[config.mk]
export PLATFORM = ihp-sg13g2
export DESIGN_NAME = int_stream_unpacker_flat
export DESIGN_NICKNAME = d
export VERILOG_FILES = /design/src/rtl/int_stream_unpacker_if.sv /design/src/rtl/int_stream_unpacker.sv /design/src/flat_wrapper.sv
export SDC_FILE = /design/constraint.sdc
export NUM_CORES = 1
export LEC_CHECK = 0
export BUFFER_PORTS_ARGS = -buffer_cell sg13g2_buf_4
export CAP_MARGIN = 40
export CORE_ASPECT_RATIO = 1.5
export CORE_MARGIN = 20
export CORE_UTILIZATION = 57
export DETAILED_ROUTE_END_ITERATION = 8
export MAX_ROUTING_LAYER = Metal4
export PLACE_DENSITY = 0.85
export SLEW_MARGIN = 15
export SYNTH_ARGS = -nofsm -noshare
export SYNTH_HDL_FRONTEND = slang
export SYNTH_SLANG_ARGS = --single-unit
[constraint.sdc]
create_clock -name clk -period 2.4 [get_ports clk]
set_clock_uncertainty 0.2 [all_clocks]
set_input_delay 0.36 -clock clk [delete_from_list [all_inputs] [get_ports clk]]
set_output_delay 0.36 -clock clk [all_outputs]
set_load 0.01 [all_outputs]
[src/rtl/int_stream_unpacker_if.sv]
// int_stream_unpacker_if: packed-word input stream and extended-element output stream of the unpacker
interface int_stream_unpacker_if #(parameter int CNT_W = 16);
  logic             in_valid;
  logic             in_ready;
  logic [63:0]      in_data;
  logic [1:0]       in_kind;
  logic             in_unsigned;
  logic             out_valid;
  logic             out_ready;
  logic [63:0]      out_data;
  logic             out_last;
  logic [CNT_W-1:0] elem_count;
  modport slave (
    input  in_valid, in_data, in_kind, in_unsigned, out_ready,
    output in_ready, out_valid, out_data, out_last, elem_count
  );
  modport master (
    output in_valid, in_data, in_kind, in_unsigned, out_ready,
    input  in_ready, out_valid, out_data, out_last, elem_count
  );
endinterface

[src/rtl/int_stream_unpacker.sv]
// int_stream_unpacker: splits 64-bit words into byte/shortint/int/longint elements, LSB-first, sign- or zero-extended
module int_stream_unpacker #(
  parameter int CNT_W = 16
) (
  input logic clk,
  input logic rst,
  int_stream_unpacker_if.slave bus
);
  typedef enum logic {EMPTY, HOLD} state_t;
  state_t           state_q, state_d;
  logic [2:0]       idx_q, idx_d;
  logic [63:0]      word_q, word_d;
  logic [1:0]       kind_q, kind_d;
  logic             uns_q, uns_d;
  logic [CNT_W-1:0] cnt_q, cnt_d;
  logic             busy, acc, hand, last;
  logic [2:0]       last_idx;
  logic [8:0]       sh_amt;
  logic [63:0]      sh, elem;
  always_comb begin
    busy     = state_q == HOLD;
    last_idx = 3'd7 >> kind_q;
    last     = busy && idx_q == last_idx;
    // bit offset of element idx is idx * (8 << kind)
    sh_amt   = {6'd0, idx_q} << ({1'b0, kind_q} + 3'd3);
    sh       = word_q >> sh_amt;
    elem     = kind_q == 2'd0 ? {{56{~uns_q & sh[7]}}, sh[7:0]} :
               kind_q == 2'd1 ? {{48{~uns_q & sh[15]}}, sh[15:0]} :
               kind_q == 2'd2 ? {{32{~uns_q & sh[31]}}, sh[31:0]} : sh;
    bus.out_valid  = busy;
    bus.out_last   = last;
    bus.out_data   = busy ? elem : 64'd0;
    bus.in_ready   = !busy || (last && bus.out_ready);
    bus.elem_count = cnt_q;
    hand    = busy && bus.out_ready;
    acc     = bus.in_valid && bus.in_ready;
    state_d = acc ? HOLD : (hand && last) ? EMPTY : state_q;
    idx_d   = acc ? 3'd0 : hand ? idx_q + 3'd1 : idx_q;
    word_d  = acc ? bus.in_data : word_q;
    kind_d  = acc ? bus.in_kind : kind_q;
    uns_d   = acc ? bus.in_unsigned : uns_q;
    cnt_d   = hand ? cnt_q + 1'b1 : cnt_q;
  end
  always_ff @(posedge clk or posedge rst) begin
    if (rst) begin
      state_q <= EMPTY;
      idx_q   <= '0;
      word_q  <= '0;
      kind_q  <= '0;
      uns_q   <= 1'b0;
      cnt_q   <= '0;
    end else begin
      state_q <= state_d;
      idx_q   <= idx_d;
      word_q  <= word_d;
      kind_q  <= kind_d;
      uns_q   <= uns_d;
      cnt_q   <= cnt_d;
    end
  end
endmodule

[src/flat_wrapper.sv]
// flat-port wrapper written by rule: the top's interface ports become plain ports
module int_stream_unpacker_flat 
#(
  parameter int CNT_W = 16
)
  (clk, rst, bus_in_valid, bus_in_data, bus_in_kind, bus_in_unsigned, bus_out_ready, bus_in_ready, bus_out_valid, bus_out_data, bus_out_last, bus_elem_count);
  int_stream_unpacker_if #(.CNT_W(CNT_W)) bus_i ();
  input logic clk;
  input logic rst;
  input wire logic [$bits(bus_i.in_valid)-1:0] bus_in_valid;
  input wire logic [$bits(bus_i.in_data)-1:0] bus_in_data;
  input wire logic [$bits(bus_i.in_kind)-1:0] bus_in_kind;
  input wire logic [$bits(bus_i.in_unsigned)-1:0] bus_in_unsigned;
  input wire logic [$bits(bus_i.out_ready)-1:0] bus_out_ready;
  output wire logic [$bits(bus_i.in_ready)-1:0] bus_in_ready;
  output wire logic [$bits(bus_i.out_valid)-1:0] bus_out_valid;
  output wire logic [$bits(bus_i.out_data)-1:0] bus_out_data;
  output wire logic [$bits(bus_i.out_last)-1:0] bus_out_last;
  output wire logic [$bits(bus_i.elem_count)-1:0] bus_elem_count;
  assign bus_i.in_valid = bus_in_valid;
  assign bus_i.in_data = bus_in_data;
  assign bus_i.in_kind = bus_in_kind;
  assign bus_i.in_unsigned = bus_in_unsigned;
  assign bus_i.out_ready = bus_out_ready;
  assign bus_in_ready = bus_i.in_ready;
  assign bus_out_valid = bus_i.out_valid;
  assign bus_out_data = bus_i.out_data;
  assign bus_out_last = bus_i.out_last;
  assign bus_elem_count = bus_i.elem_count;
  int_stream_unpacker #(.CNT_W(CNT_W)) u_core (.clk(clk), .rst(rst), .bus(bus_i));
endmodule
Word level (Yosys, flattened, before mapping)
Cells that the tools add are included.
Widths: inputs -> output; s select.
Operators by class
  $add $sub $neg: 3
  equality and inequality tests: 3
  shift operators: 3
  muxes and demuxes: 8
  bitwise gates (word level): 4
  reduce and logical (&&, ||, !) cells: 10
Operator list (number)
  $mux 64: 4
  $shr 64x9->64: 1
  $add 16x1->16 const B: 1
  $shl 3x3->9: 1
  $mux 3: 2
  $logic_and 1x1->1: 5
  $reduce_bool 2->1: 2
  $add 2x2->3 const B: 1
  $add 3x1->3 const B: 1
  $and 1x1->1: 3
  $eq 3x3->1: 1
  $shr 3x2->3 const A: 1
  $eq 2x1->1 const B: 1
  $eq 2x2->1 const B: 1
  $logic_not 2->1: 1
  $mux 1: 2
  $logic_not 1->1: 1
  $logic_or 1x1->1: 1
  $not 1->1: 1
Word-level totals
  flip-flop bits (word level): 87
  bits of input ports: 71
  output and inout port bits: 83
  logic and storage cells: 37

Depth between registers and ports, before layout
Gate-level depths: netlist of run 1.
  depth in word-level cells: 8
  depth in mapped cells: 13
  depth with buffers taken out: 7

Worst setup path before layout of run 1
OpenSTA, ideal clock, no wires.
  path kind: register -> output
  start: reg u_core.idx_q[1]
  end: out bus_out_data[46]
  arrival time: 1.383 ns
  required time: 1.840 ns
  slack: 0.457 ns
  cell stages (with the launch flop): 13
  path buffers: 5
  cell sequence: dfrbpq_1 buf_16 mux2_1 mux2_1 and3_2 a22oi_1 buf_2 and3_2 buf_8 nor2b_2 buf_8 buf_16 a21oi_2
On the way
  word-level cells in the longest chain between the ends: 7
  elaborated cells on any way between the ends: 9
  classes of those cells: shift (2); mux (4); bitwise (3)
RTL lines
  start: declaration: RTL line int_stream_unpacker.sv:11  | logic [2:0] idx_q, idx_d;
  start signal: assignment: RTL line int_stream_unpacker.sv:54  | idx_q <= idx_d;
  $shl 3x3->9 (*): RTL line int_stream_unpacker.sv:25  | sh_amt = {6'd0, idx_q} << ({1'b0, kind_q} + 3'd3);
  $shr 64x9->64 (*): RTL line int_stream_unpacker.sv:26  | sh = word_q >> sh_amt;
  $and 1x1->1: RTL line int_stream_unpacker.sv:29  | kind_q == 2'd2 ? {{32{~uns_q & sh[31]}}, sh[31:0]} : sh;
  $mux 64: RTL line int_stream_unpacker.sv:29
  $mux 64: RTL line int_stream_unpacker.sv:28  | kind_q == 2'd1 ? {{48{~uns_q & sh[15]}}, sh[15:0]} :
  $mux 64 (*): RTL line int_stream_unpacker.sv:27  | elem = kind_q == 2'd0 ? {{56{~uns_q & sh[7]}}, sh[7:0]} :
  $mux 64 (*): RTL line int_stream_unpacker.sv:32  | bus.out_data = busy ? elem : 64'd0;
  end: declaration: RTL line flat_wrapper.sv:17  | output wire logic [$bits(bus_i.out_data)-1:0] bus_out_data;
Every way passes the cells marked *; elsewhere a longest branch is shown, timed or not.

Final worst setup path of run 1
  start: reg u_core.kind_q[0]
  end: out bus_out_data[12]
On the way
  word-level cells in the longest chain between the ends: 7
  elaborated cells on any way between the ends: 10
  classes of those cells: add/sub (1); eq/ne (1); shift (2); mux (4); bitwise (1); reduce/logical (1)
RTL lines
  start: declaration: RTL line int_stream_unpacker.sv:13  | logic [1:0] kind_q, kind_d;
  start signal: assignment: RTL line int_stream_unpacker.sv:56  | kind_q <= kind_d;
  $add 2x2->3: RTL line int_stream_unpacker.sv:25
  $shl 3x3->9: RTL line int_stream_unpacker.sv:25
  $shr 64x9->64: RTL line int_stream_unpacker.sv:26
  $mux 64: RTL line int_stream_unpacker.sv:29
  $mux 64: RTL line int_stream_unpacker.sv:28
  $mux 64 (*): RTL line int_stream_unpacker.sv:27
  $mux 64 (*): RTL line int_stream_unpacker.sv:32
Marked as above.

==> run summary, run 1 <==
Final setup vio count - 22
Net count of the finished layout - 1010
Core Box Area - 20620 um^2
Initial standard-cell utilization of the core - 0.5863
Crit path launch type - register
Failing checks - fanout limit, setup timing
Share of layout cells above drive strength 1 - 0.2960
WP data arrival - 1.89 ns
Fin crit period - 2.454 ns
Detailed Place HPWL - 24790 um
CTS tree - built
Gate Count Post-Synth - 707
TritonCTS buffer count - 17
Remaining global-route overflow - 0
Flip-flop and latch area - 4271 um^2
Detailed-route DRC error count - 0
Placed Cells incl. Taps - 889
Crit path launch - u_core.kind_q[0]$_DFFE_PP0P_
Library cell with the largest summed area after synthesis - dfrbpq_1
I/O pin cnt - 154
Post-synth net total - 778
Std-Cell Rows - 46
CTS max path bufs - 2
Transition time at the pin with the least slew margin - 0.4579 ns
Endpoint required time on the critical path - 1.84 ns
Post-placement setup slack - 0.07595 ns
Origin of the critical flop-to-flop path - u_core.kind_q[1]$_DFFE_PP0P_
Antenna violations before repair - 0
H-Tree Depth - 4
Global-route wire length before repair - 46590 um
Vias in the first global route - 6245
Seq cells post-synth - 87
Worst min-delay path startpoint - bus_in_valid
Final hold violation count - 0
Initial detailed-routing violation count - 718
Final slew viol count - 0
Final instance area - 15450 um^2
Detailed Route WL - 31680 um
Metal2 routed wirelength after detailed routing - 15720 um
Unrepaired setup endpoints after global routing - true
WS Path Type - reg -> out
Routed wire per std cell - 33.49 um
F_max - 407.5 MHz
Routed wire length on Metal3 - 12330 um
Number of maximum-capacitance violations - 0
Number of distinct library cells after synthesis - 41
Antenna viol nets, final - 0
Routed length on Metal4 - 3638 um
Tot GR Track Use - 0.1674
Port Buf Inserts - 153
Type of the tightest min-delay check - in -> reg
Yosys synthesis warning count - 1
Die Span X - 158.9 um
Max-fanout violation count - 1
Overall die height - 218.3 um
Clk sink count - 87
Avg Synthesized Cell Area - 17.09 um^2
Post-Layout Cell Count - 946
Critical Path Fanout Max - 7
Source-to-sink clock delay at the later pin of the worst-skew pair - 0.31 ns
Netlist area before placement - 12090 um^2
Number of search-and-repair iterations in the first detailed-routing pass - 5
Util after Layout - 0.7496
Filler cell count in the final layout - 793
Top flip-flop cell by instance count after synthesis - dfrbpq_1
Root buffer cell - buf_8
Total vias in the final route - 6701
Max-slew headroom at the worst pin - 0.8174
Status - complete, but fails checks
Post-place instance area - 14010 um^2
Cells taking the most area after synthesis - dfrbpq_1 (35%), mux2_1 (17%), mux4_1 (6.0%)
Post-route setup slack - -0.05371 ns
Endpoint class of the critical path - primary output
Relative area change from synthesis to final layout - 27.86%
Die footprint - 34690 um^2
Post-DR vias/cell - 7.084
Largest net degree at the start of global routing - 17
Final GP Congestion - 0.7323
Area of the multi-input gates - 6621 um^2
TAP cells - 0
Proportion of synthesized chip area in sequential cells - 0.3527
Portion of synthesized cell area occupied by the leading cell type - 0.3527
Post-route clock period utilization - 1.022
Ant. Diodes - 0
Clk slew on worst S/H paths - 0.03 ns
## kinds of logic (layout without fill, tap and decap cells)
family,count (synthesis),after routing,share of synthesized area
compound gates,175,175,0.1479
xor+xnor,18,18,0.02162
buf+inv,99,338,0.1080
flops,87,87,0.3527
mux,134,134,0.2326
simple gates,194,194,0.1372
## layout make-up
class                      count  share of cell area
multi-input combinational    521              0.4284
sequential                    87              0.2764
inverter                      22            0.008806
clock inverter                 9            0.003170
clock buffer                  17             0.04849
timing repair buffer         290              0.2347
## critical path, stage by stage, from the launching register on
cell and delay (ns):
dfrbpq_2 0.21, buf_1 0.09, nor2b_2 0.06, and2_2 0.13
buf_4 0.12, buf_2 0.12, buf_4 0.15, mux2_1 0.19
a22oi_1 0.15, nor2_1 0.07, a21oi_1 0.10, o21ai_1 0.10
buf_4 0.10
## cell usage after synthesis (all sizes together), types with 14 or more instances
cell type  count
mux2         115
dfrbpq        87
buf           77
a21oi         73
nand2         64
o21ai         49
nor2          44
a22oi         35
inv           22
nand2b        22
mux4          19
xnor2         15
and2          14
## stage by stage
step | TNS, ns | hold WS (ns)
6_report | -0.2661 | 0.03298
5_1_grt | -4.227 | 0.01293
4_1_cts | 0 | 0.009250
3_5_place_dp | 0 | 0.08455
3_3_place_gp | 0 | 0.07585
2_1_floorplan | 0 | 0.08526
## cell usage in the layout (no fill, tap or decap), types with 20 or more instances in the layout
| cell | instances |
|---|---|
| a21oi_1 | 53 |
| a21oi_2 | 20 |
| a22oi_1 | 35 |
| buf_1 | 87 |
| buf_2 | 24 |
| buf_4 | 164 |
| dfrbpq_1 | 82 |
| inv_1 | 26 |
| mux2_1 | 115 |
| nand2_1 | 60 |
| nand2b_1 | 21 |
| nor2_1 | 37 |
| o21ai_1 | 49 |
## layer usage
metal | vias to the layer above | GRT usage | part of all wire
Metal1 | 3060 | - | -
Metal2 | 3103 | 0.3240 | 0.50
Metal3 | 538 | 0.1629 | 0.39
Metal4 | 0 | 0.01681 | 0.11
Metal5 | - | - | 0
## sequential cells by signal, summed over array words and instances, names as in the netlist
register / cells
u_core.idx_q: 3
u_core.bus.elem_count: 16
u_core.kind_q: 2
u_core.bus.out_valid: 1
u_core.word_q: 64
u_core.uns_q: 1
## what timing repair did
action	CTS	global route
hold buffers	0	0
endpoints found under the setup margin	61	61
setup buffers	13	18
pin swaps	11	15
gates resized for setup	38	46
## worst paths after layout
check	to	slack (ns)	cells past startpoint
min in group asynchronous	u_core.word_q[38]$_DFFE_PP0P_	0.17	2
max in group asynchronous	u_core.word_q[23]$_DFFE_PP0P_	1.25	4
setup reg to reg	u_core.word_q[44]$_DFFE_PP0P_	0.20	11
hold / removal	u_core.idx_q[2]$_DFFE_PP0P_	0.03	2
setup / recovery	bus_out_data[12]	-0.05	12
hold reg to reg	u_core.bus.elem_count[15]$_DFFE_PP0P_	0.09	1
Power of run 1 is not shown: default switching activity piles up to over one toggle a cycle in this logic, so the estimate is an artifact.
==> inputs of run 2 (changes only) <==
Settings changed: MAX_ROUTING_LAYER Metal4 to unset.
==> run 2 against run 1 <==
Effect of this change: the flow still finishes with violations (fanout limit, setup timing); critical endpoint is now bus_out_data[47]; cell count increased by 0.95%; flip-flop and latch count stayed put; utilization increased by 1.2 points; critical path type unchanged.
==> run summary, run 2 (same netlist as run 1, synthesis figures left out) <==
Total vias in the final route - 6828 (+1.9%)
Std-Cell Rows - 46 (unchanged)
Detailed Route WL - 32520 um (+2.6%)
Final hold violation count - 0 (unchanged)
Tot GR Track Use - 0.1202 (-0.04722)
Register with the highest flop count - u_core.word_q
Most common cell after layout, fill and taps aside - buf_4
Final slew viol count - 0 (unchanged)
Transition time at the pin with the least slew margin - 0.4007 ns (-0.05722 ns)
Max-fanout violation count - 1 (unchanged)
Number of maximum-capacitance violations - 0 (unchanged)
Overall die height - 218.3 um (unchanged)
Number of buffers inserted by hold repair at cts - 0 (unchanged)
Worst min-delay path endpoint - u_core.idx_q[2]$_DFFE_PP0P_
Post-route setup slack - -0.08695 ns (-0.03325 ns)
Ant. Diodes - 0 (unchanged)
CTS max path bufs - 2 (unchanged)
Detailed Place HPWL - 24790 um (unchanged)
I/O pin cnt - 154 (unchanged)
Flip-flop and latch area - 4271 um^2 (unchanged)
Port Buf Inserts - 153 (unchanged)
Routed wire per std cell - 34.05 um (+1.7%)
Share of layout cells above drive strength 1 - 0.3131 (+0.01711)
Final setup vio count - 23 (+4.5%)
Initial standard-cell utilization of the core - 0.5863 (unchanged)
Register-to-register setup slack - 0.12 ns (-0.08 ns)
Die footprint - 34690 um^2 (unchanged)
TritonCTS buffer count - 17 (unchanged)
Failing checks - fanout limit, setup timing
Critical Path Fanout Max - 7 (unchanged)
Post-route clock period utilization - 1.036 (+0.01385)
Unrepaired setup endpoints after global routing - true
Commonest cells after routing, fill and taps aside - buf_4 (159), mux2_1 (115), buf_1 (90)
Root buffer cell - buf_8
CTS tree - built
Source-to-sink clock delay at the later pin of the worst-skew pair - 0.31 ns (about the same)
Clk slew on worst S/H paths - 0.03 ns (about the same)
Post-DR vias/cell - 7.150 (+0.93%)
Initial detailed-routing violation count - 640 (-11%)
Crit path launch type - register
TAP cells - 0 (unchanged)
Number of search-and-repair iterations in the first detailed-routing pass - 5 (unchanged)
H-Tree Depth - 4 (unchanged)
Number of flip-flops in the largest register - 64 (unchanged)
Endpoint required time on the critical path - 1.84 ns (about the same)
Net count of the finished layout - 1019 (+0.89%)
Hold path depth - 2 (unchanged)
Filler cell count in the final layout - 734 (-7.4%)
Setup TNS - -1.116 ns (-0.8502 ns)
Vias in the first global route - 6194 (-0.82%)
Origin of the critical flop-to-flop path - u_core.kind_q[1]$_DFFE_PP0P_
Largest net degree at the start of global routing - 17 (unchanged)
F_max - 402.1 MHz (-1.3%)
WP data arrival - 1.93 ns (+0.04 ns)
Endpoint class of the critical path - primary output
Remaining global-route overflow - 0 (unchanged)
Antenna violations before repair - 0 (unchanged)
Final GP Congestion - 0.5840 (-20%)
Depth of the worst register-to-register path - 13 (+2)
Detailed-route DRC error count - 0 (unchanged)
Relative area change from synthesis to final layout - 30.00%
Area of the multi-input gates - 6684 um^2 (+0.96%)
Die Span X - 158.9 um (unchanged)
Status - complete, but fails checks
Placed Cells incl. Taps - 889 (unchanged)
Endpoint of the worst-slack reg-to-reg timing path - u_core.word_q[12]$_DFFE_PP0P_
Fin crit period - 2.487 ns (+0.03325 ns)
Antenna viol nets, final - 0 (unchanged)
Util after Layout - 0.7621 (+0.01250)
Post-Layout Cell Count - 955 (+0.95%)
Clk sink count - 87 (unchanged)
Max-slew headroom at the worst pin - 0.8402 (+0.02282)
Type of the tightest min-delay check - in -> reg
Worst min-delay path startpoint - bus_in_valid
Global-route wire length before repair - 46490 um (-0.22%)
WS Path Type - reg -> out
Core Box Area - 20620 um^2 (unchanged)
run 2: metal layers:
layer / vias up / global-route usage / wire (um)
Metal5: - / 0 / 119
Metal4: 19 / 0.01668 / 4358
Metal3: 584 / 0.1637 / 12570
Metal2: 3151 / 0.3227 / 15470
Metal1: 3074 / - / -
run 2: worst max-delay path by stage:
stage | startpoint | endpoint | slack [ns]
2_1_floorplan | rst | u_core.bus.elem_count[0]$_DFFE_PP0P_ | 0.13
3_3_place_gp | u_core.kind_q[1]$_DFFE_PP0P_ | bus_out_data[43] | 0.11
3_5_place_dp | u_core.kind_q[1]$_DFFE_PP0P_ | bus_out_data[36] | 0.08
4_1_cts | u_core.kind_q[1]$_DFFE_PP0P_ | bus_out_data[48] | 0.006
5_1_grt | u_core.idx_q[0]$_DFFE_PP0P_ | bus_out_data[47] | -0.20
6_report | u_core.idx_q[0]$_DFFE_PP0P_ | bus_out_data[47] | -0.09
run 2: critical path, cell delays in order, from the launching register on:
cell and delay [ns]:
dfrbpq_2 0.23, buf_2 0.13, and2_1 0.13, buf_1 0.14
a22oi_1 0.13, a22oi_1 0.16, nor2_2 0.08, a22oi_1 0.19
buf_2 0.14, buf_4 0.11, o21ai_1 0.08, buf_4 0.10
run 2: area by class of cell:
class | count | share of cell area
inverter | 22 | 0.008662
multi-input combinational | 521 | 0.4255
timing repair buffer | 299 | 0.2432
clock inverter | 9 | 0.003118
sequential | 87 | 0.2719
clock buffer | 17 | 0.04770
run 2: what timing repair did:
action	4_1_cts	5_1_grt
endpoints found under the setup margin	61	61
setup buffers	13	27
resized for setup	38	75
pin swaps	11	32
run 2: stage by stage:
stage	instance area, um^2	hold WS, ns	setup WS, ns
global placement	14010	0.07585	0.1104
CTS	15040	0.009250	0.005524
global route	15710	0.008187	-0.1992
floorplan	12090	0.08526	0.1274
finish	15710	0.03303	-0.08695
detailed placement	14010	0.08455	0.07595
Power of run 2 is left out for the same reason.
==> inputs of run 3 (changes only) <==
Settings changed: ABC_CLOCK_PERIOD_IN_PS set to 2400, CORE_UTILIZATION 57 to 58, CTS_BUF_LIST set to sg13g2_buf_8, PLACE_DENSITY 0.85 to 0.86, TNS_END_PERCENT set to 5.
==> run 3 against run 2 <==
Effect of this change: the flow still finishes with violations (fanout limit, setup timing); via count decreased by 2.7%; clock-buffer cell count did not move; global-route usage rose by 0.42 points; die area decreased by 1.4%; wire length down 1.5%; maximum frequency is 1.6% higher; first-iteration DRC count fell by 1.6%; critical path depth unchanged; setup slack gained 0.040 ns; highest routed layer unchanged.
==> run summary, run 3 (same netlist as run 1, synthesis figures left out) <==
Post-route worst hold slack - 0.08698 ns (+0.05394 ns)
Type of the tightest min-delay check - in -> reg
Clk slew on worst S/H paths - 0.04 ns (about the same)
Clk sink count - 87 (unchanged)
Global-route wire length before repair - 47100 um (+1.3%)
Depth of the worst register-to-register path - 11 (-2)
Post-Layout Cell Count - 938 (-1.8%)
Detailed-route DRC error count - 0 (unchanged)
Routed wire per std cell - 34.15 um (+0.31%)
Top Layer Used - Metal5
Die footprint - 34220 um^2 (-1.4%)
Final GP Congestion - 0.6178 (+5.8%)
Antenna viol nets, final - 0 (unchanged)
Final setup vio count - 14 (-39%)
Commonest cells after routing, fill and taps aside - buf_4 (171), mux2_1 (115), buf_1 (82), dfrbpq_1 (82), nand2_1 (61)
Flip-flop and latch area - 4271 um^2 (unchanged)
Largest net degree at the start of global routing - 17 (unchanged)
Final slew viol count - 0 (unchanged)
Fin crit period - 2.447 ns (-0.03968 ns)
Unrepaired setup endpoints after global routing - true
Root buffer cell - buf_8
Endpoint of the worst-slack reg-to-reg timing path - u_core.word_q[59]$_DFFE_PP0P_
Core Box Area - 20450 um^2 (-0.81%)
Routed length on Metal4 - 4140 um (-5.0%)
CTS tree - built
Routed wire length on Metal3 - 13030 um (+3.7%)
WS Path Type - reg -> out
Antenna violations before repair - 0 (unchanged)
Post-DR vias/cell - 7.085 (-0.90%)
Register with the highest flop count - u_core.word_q
Vias in the first global route - 6267 (+1.2%)
Tot GR Track Use - 0.1244 (+0.004189)
Most common cell after layout, fill and taps aside - buf_4
Number of flip-flops in the largest register - 64 (unchanged)
Initial standard-cell utilization of the core - 0.5910 (+0.004786)
Max-slew headroom at the worst pin - 0.8381 (-0.002115)
WP data arrival - 1.89 ns (-0.04 ns)
Relative area change from synthesis to final layout - 23.33%
Crit path launch - u_core.idx_q[1]$_DFFE_PP0P_
Detailed Place HPWL - 25250 um (+1.9%)
Filler cell count in the final layout - 851 (+16%)
TritonCTS buffer count - 17 (unchanged)
Hold path depth - 2 (unchanged)
Die Span X - 157.9 um (-0.65%)
Setup TNS - -0.2850 ns (+0.8313 ns)
Post-route setup slack - -0.04727 ns (+0.03968 ns)
Crit path launch type - register
Endpoint required time on the critical path - 1.84 ns (about the same)
Ant. Diodes - 0 (unchanged)
Share of layout cells above drive strength 1 - 0.2857 (-0.02737)
Std-Cell Rows - 46 (unchanged)
Critical Path Fanout Max - 8 (+1)
CTS max path bufs - 2 (unchanged)
Area of the multi-input gates - 6577 um^2 (-1.6%)
Port Buf Inserts - 153 (unchanged)
Post-placement setup slack - 0.06739 ns (-0.008559 ns)
Post-route clock period utilization - 1.020 (-0.01653)
Overall die height - 216.8 um (-0.71%)
TAP cells - 0 (unchanged)
Metal2 routed wirelength after detailed routing - 14780 um (-4.5%)
Remaining global-route overflow - 0 (unchanged)
Failing checks - fanout limit, setup timing
Max-fanout violation count - 1 (unchanged)
F_max - 408.6 MHz (+1.6%)
I/O pin cnt - 154 (unchanged)
Number of maximum-capacitance violations - 0 (unchanged)
Initial detailed-routing violation count - 630 (-1.6%)
Net count of the finished layout - 1002 (-1.7%)
Endpoint class of the critical path - primary output
Register-to-register setup slack - 0.33 ns (+0.21 ns)
Origin of the critical flop-to-flop path - u_core.kind_q[1]$_DFFE_PP0P_
Detailed Route WL - 32040 um (-1.5%)
Number of search-and-repair iterations in the first detailed-routing pass - 4 (-1)
Endpoint of the most critical setup path - bus_out_data[35]
Final hold violation count - 0 (unchanged)
Transition time at the pin with the least slew margin - 0.4060 ns (+0.005303 ns)
Total vias in the final route - 6646 (-2.7%)
Status - complete, but fails checks
Number of buffers inserted by hold repair at cts - 0 (unchanged)
Placed Cells incl. Taps - 892 (+0.34%)
H-Tree Depth - 4 (unchanged)
Source-to-sink clock delay at the later pin of the worst-skew pair - 0.24 ns (-0.07 ns)
==> run 3: metal layers <==
metal / GRT usage / up-vias
Metal5: 0 / -
Metal4: 0.02223 / 28
Metal3: 0.1776 / 535
Metal2: 0.3122 / 3041
Metal1: - / 3042
==> run 3: worst max-delay path, cell delays in order (launching register included) <==
cell and delay (ns):
dfrbpq_2 0.24, buf_8 0.11, mux2_1 0.11, nand3_1 0.05
nand3_1 0.17, a22oi_1 0.25, nor2_2 0.12, a22oi_1 0.10
buf_2 0.14, buf_4 0.12, o21ai_1 0.11, buf_4 0.12
==> run 3: layout make-up <==
class	count	share of cell area
sequential	87	0.2865
clock buffer	17	0.02690
multi-input combinational	521	0.4413
inverter	22	0.009130
timing repair buffer	282	0.2329
clock inverter	9	0.003287
==> run 3: worst min-delay path by stage <==
stage	startpoint	to
floorplan	u_core.bus.elem_count[15]$_DFFE_PP0P_	u_core.bus.elem_count[15]$_DFFE_PP0P_
global placement	u_core.bus.elem_count[15]$_DFFE_PP0P_	u_core.bus.elem_count[15]$_DFFE_PP0P_
detailed placement	u_core.bus.elem_count[15]$_DFFE_PP0P_	u_core.bus.elem_count[15]$_DFFE_PP0P_
CTS	bus_in_valid	u_core.idx_q[2]$_DFFE_PP0P_
global route	bus_in_valid	u_core.idx_q[2]$_DFFE_PP0P_
finish	bus_in_valid	u_core.idx_q[2]$_DFFE_PP0P_
==> run 3: repair_timing <==
action	CTS	global route
pin swaps	5	14
setup buffers	6	14
setup endpoints to repair	60	61
resized for setup	22	52
==> run 3: stage by stage <==
stage	instance area (um^2)	util
after global placement	14000	0.6848
after floorplan	12090	-
after detailed placement	14000	0.6848
final	14910	0.7289
after CTS	14570	0.7127
after global routing	14910	0.7289
Power of run 3 is left out for the same reason.
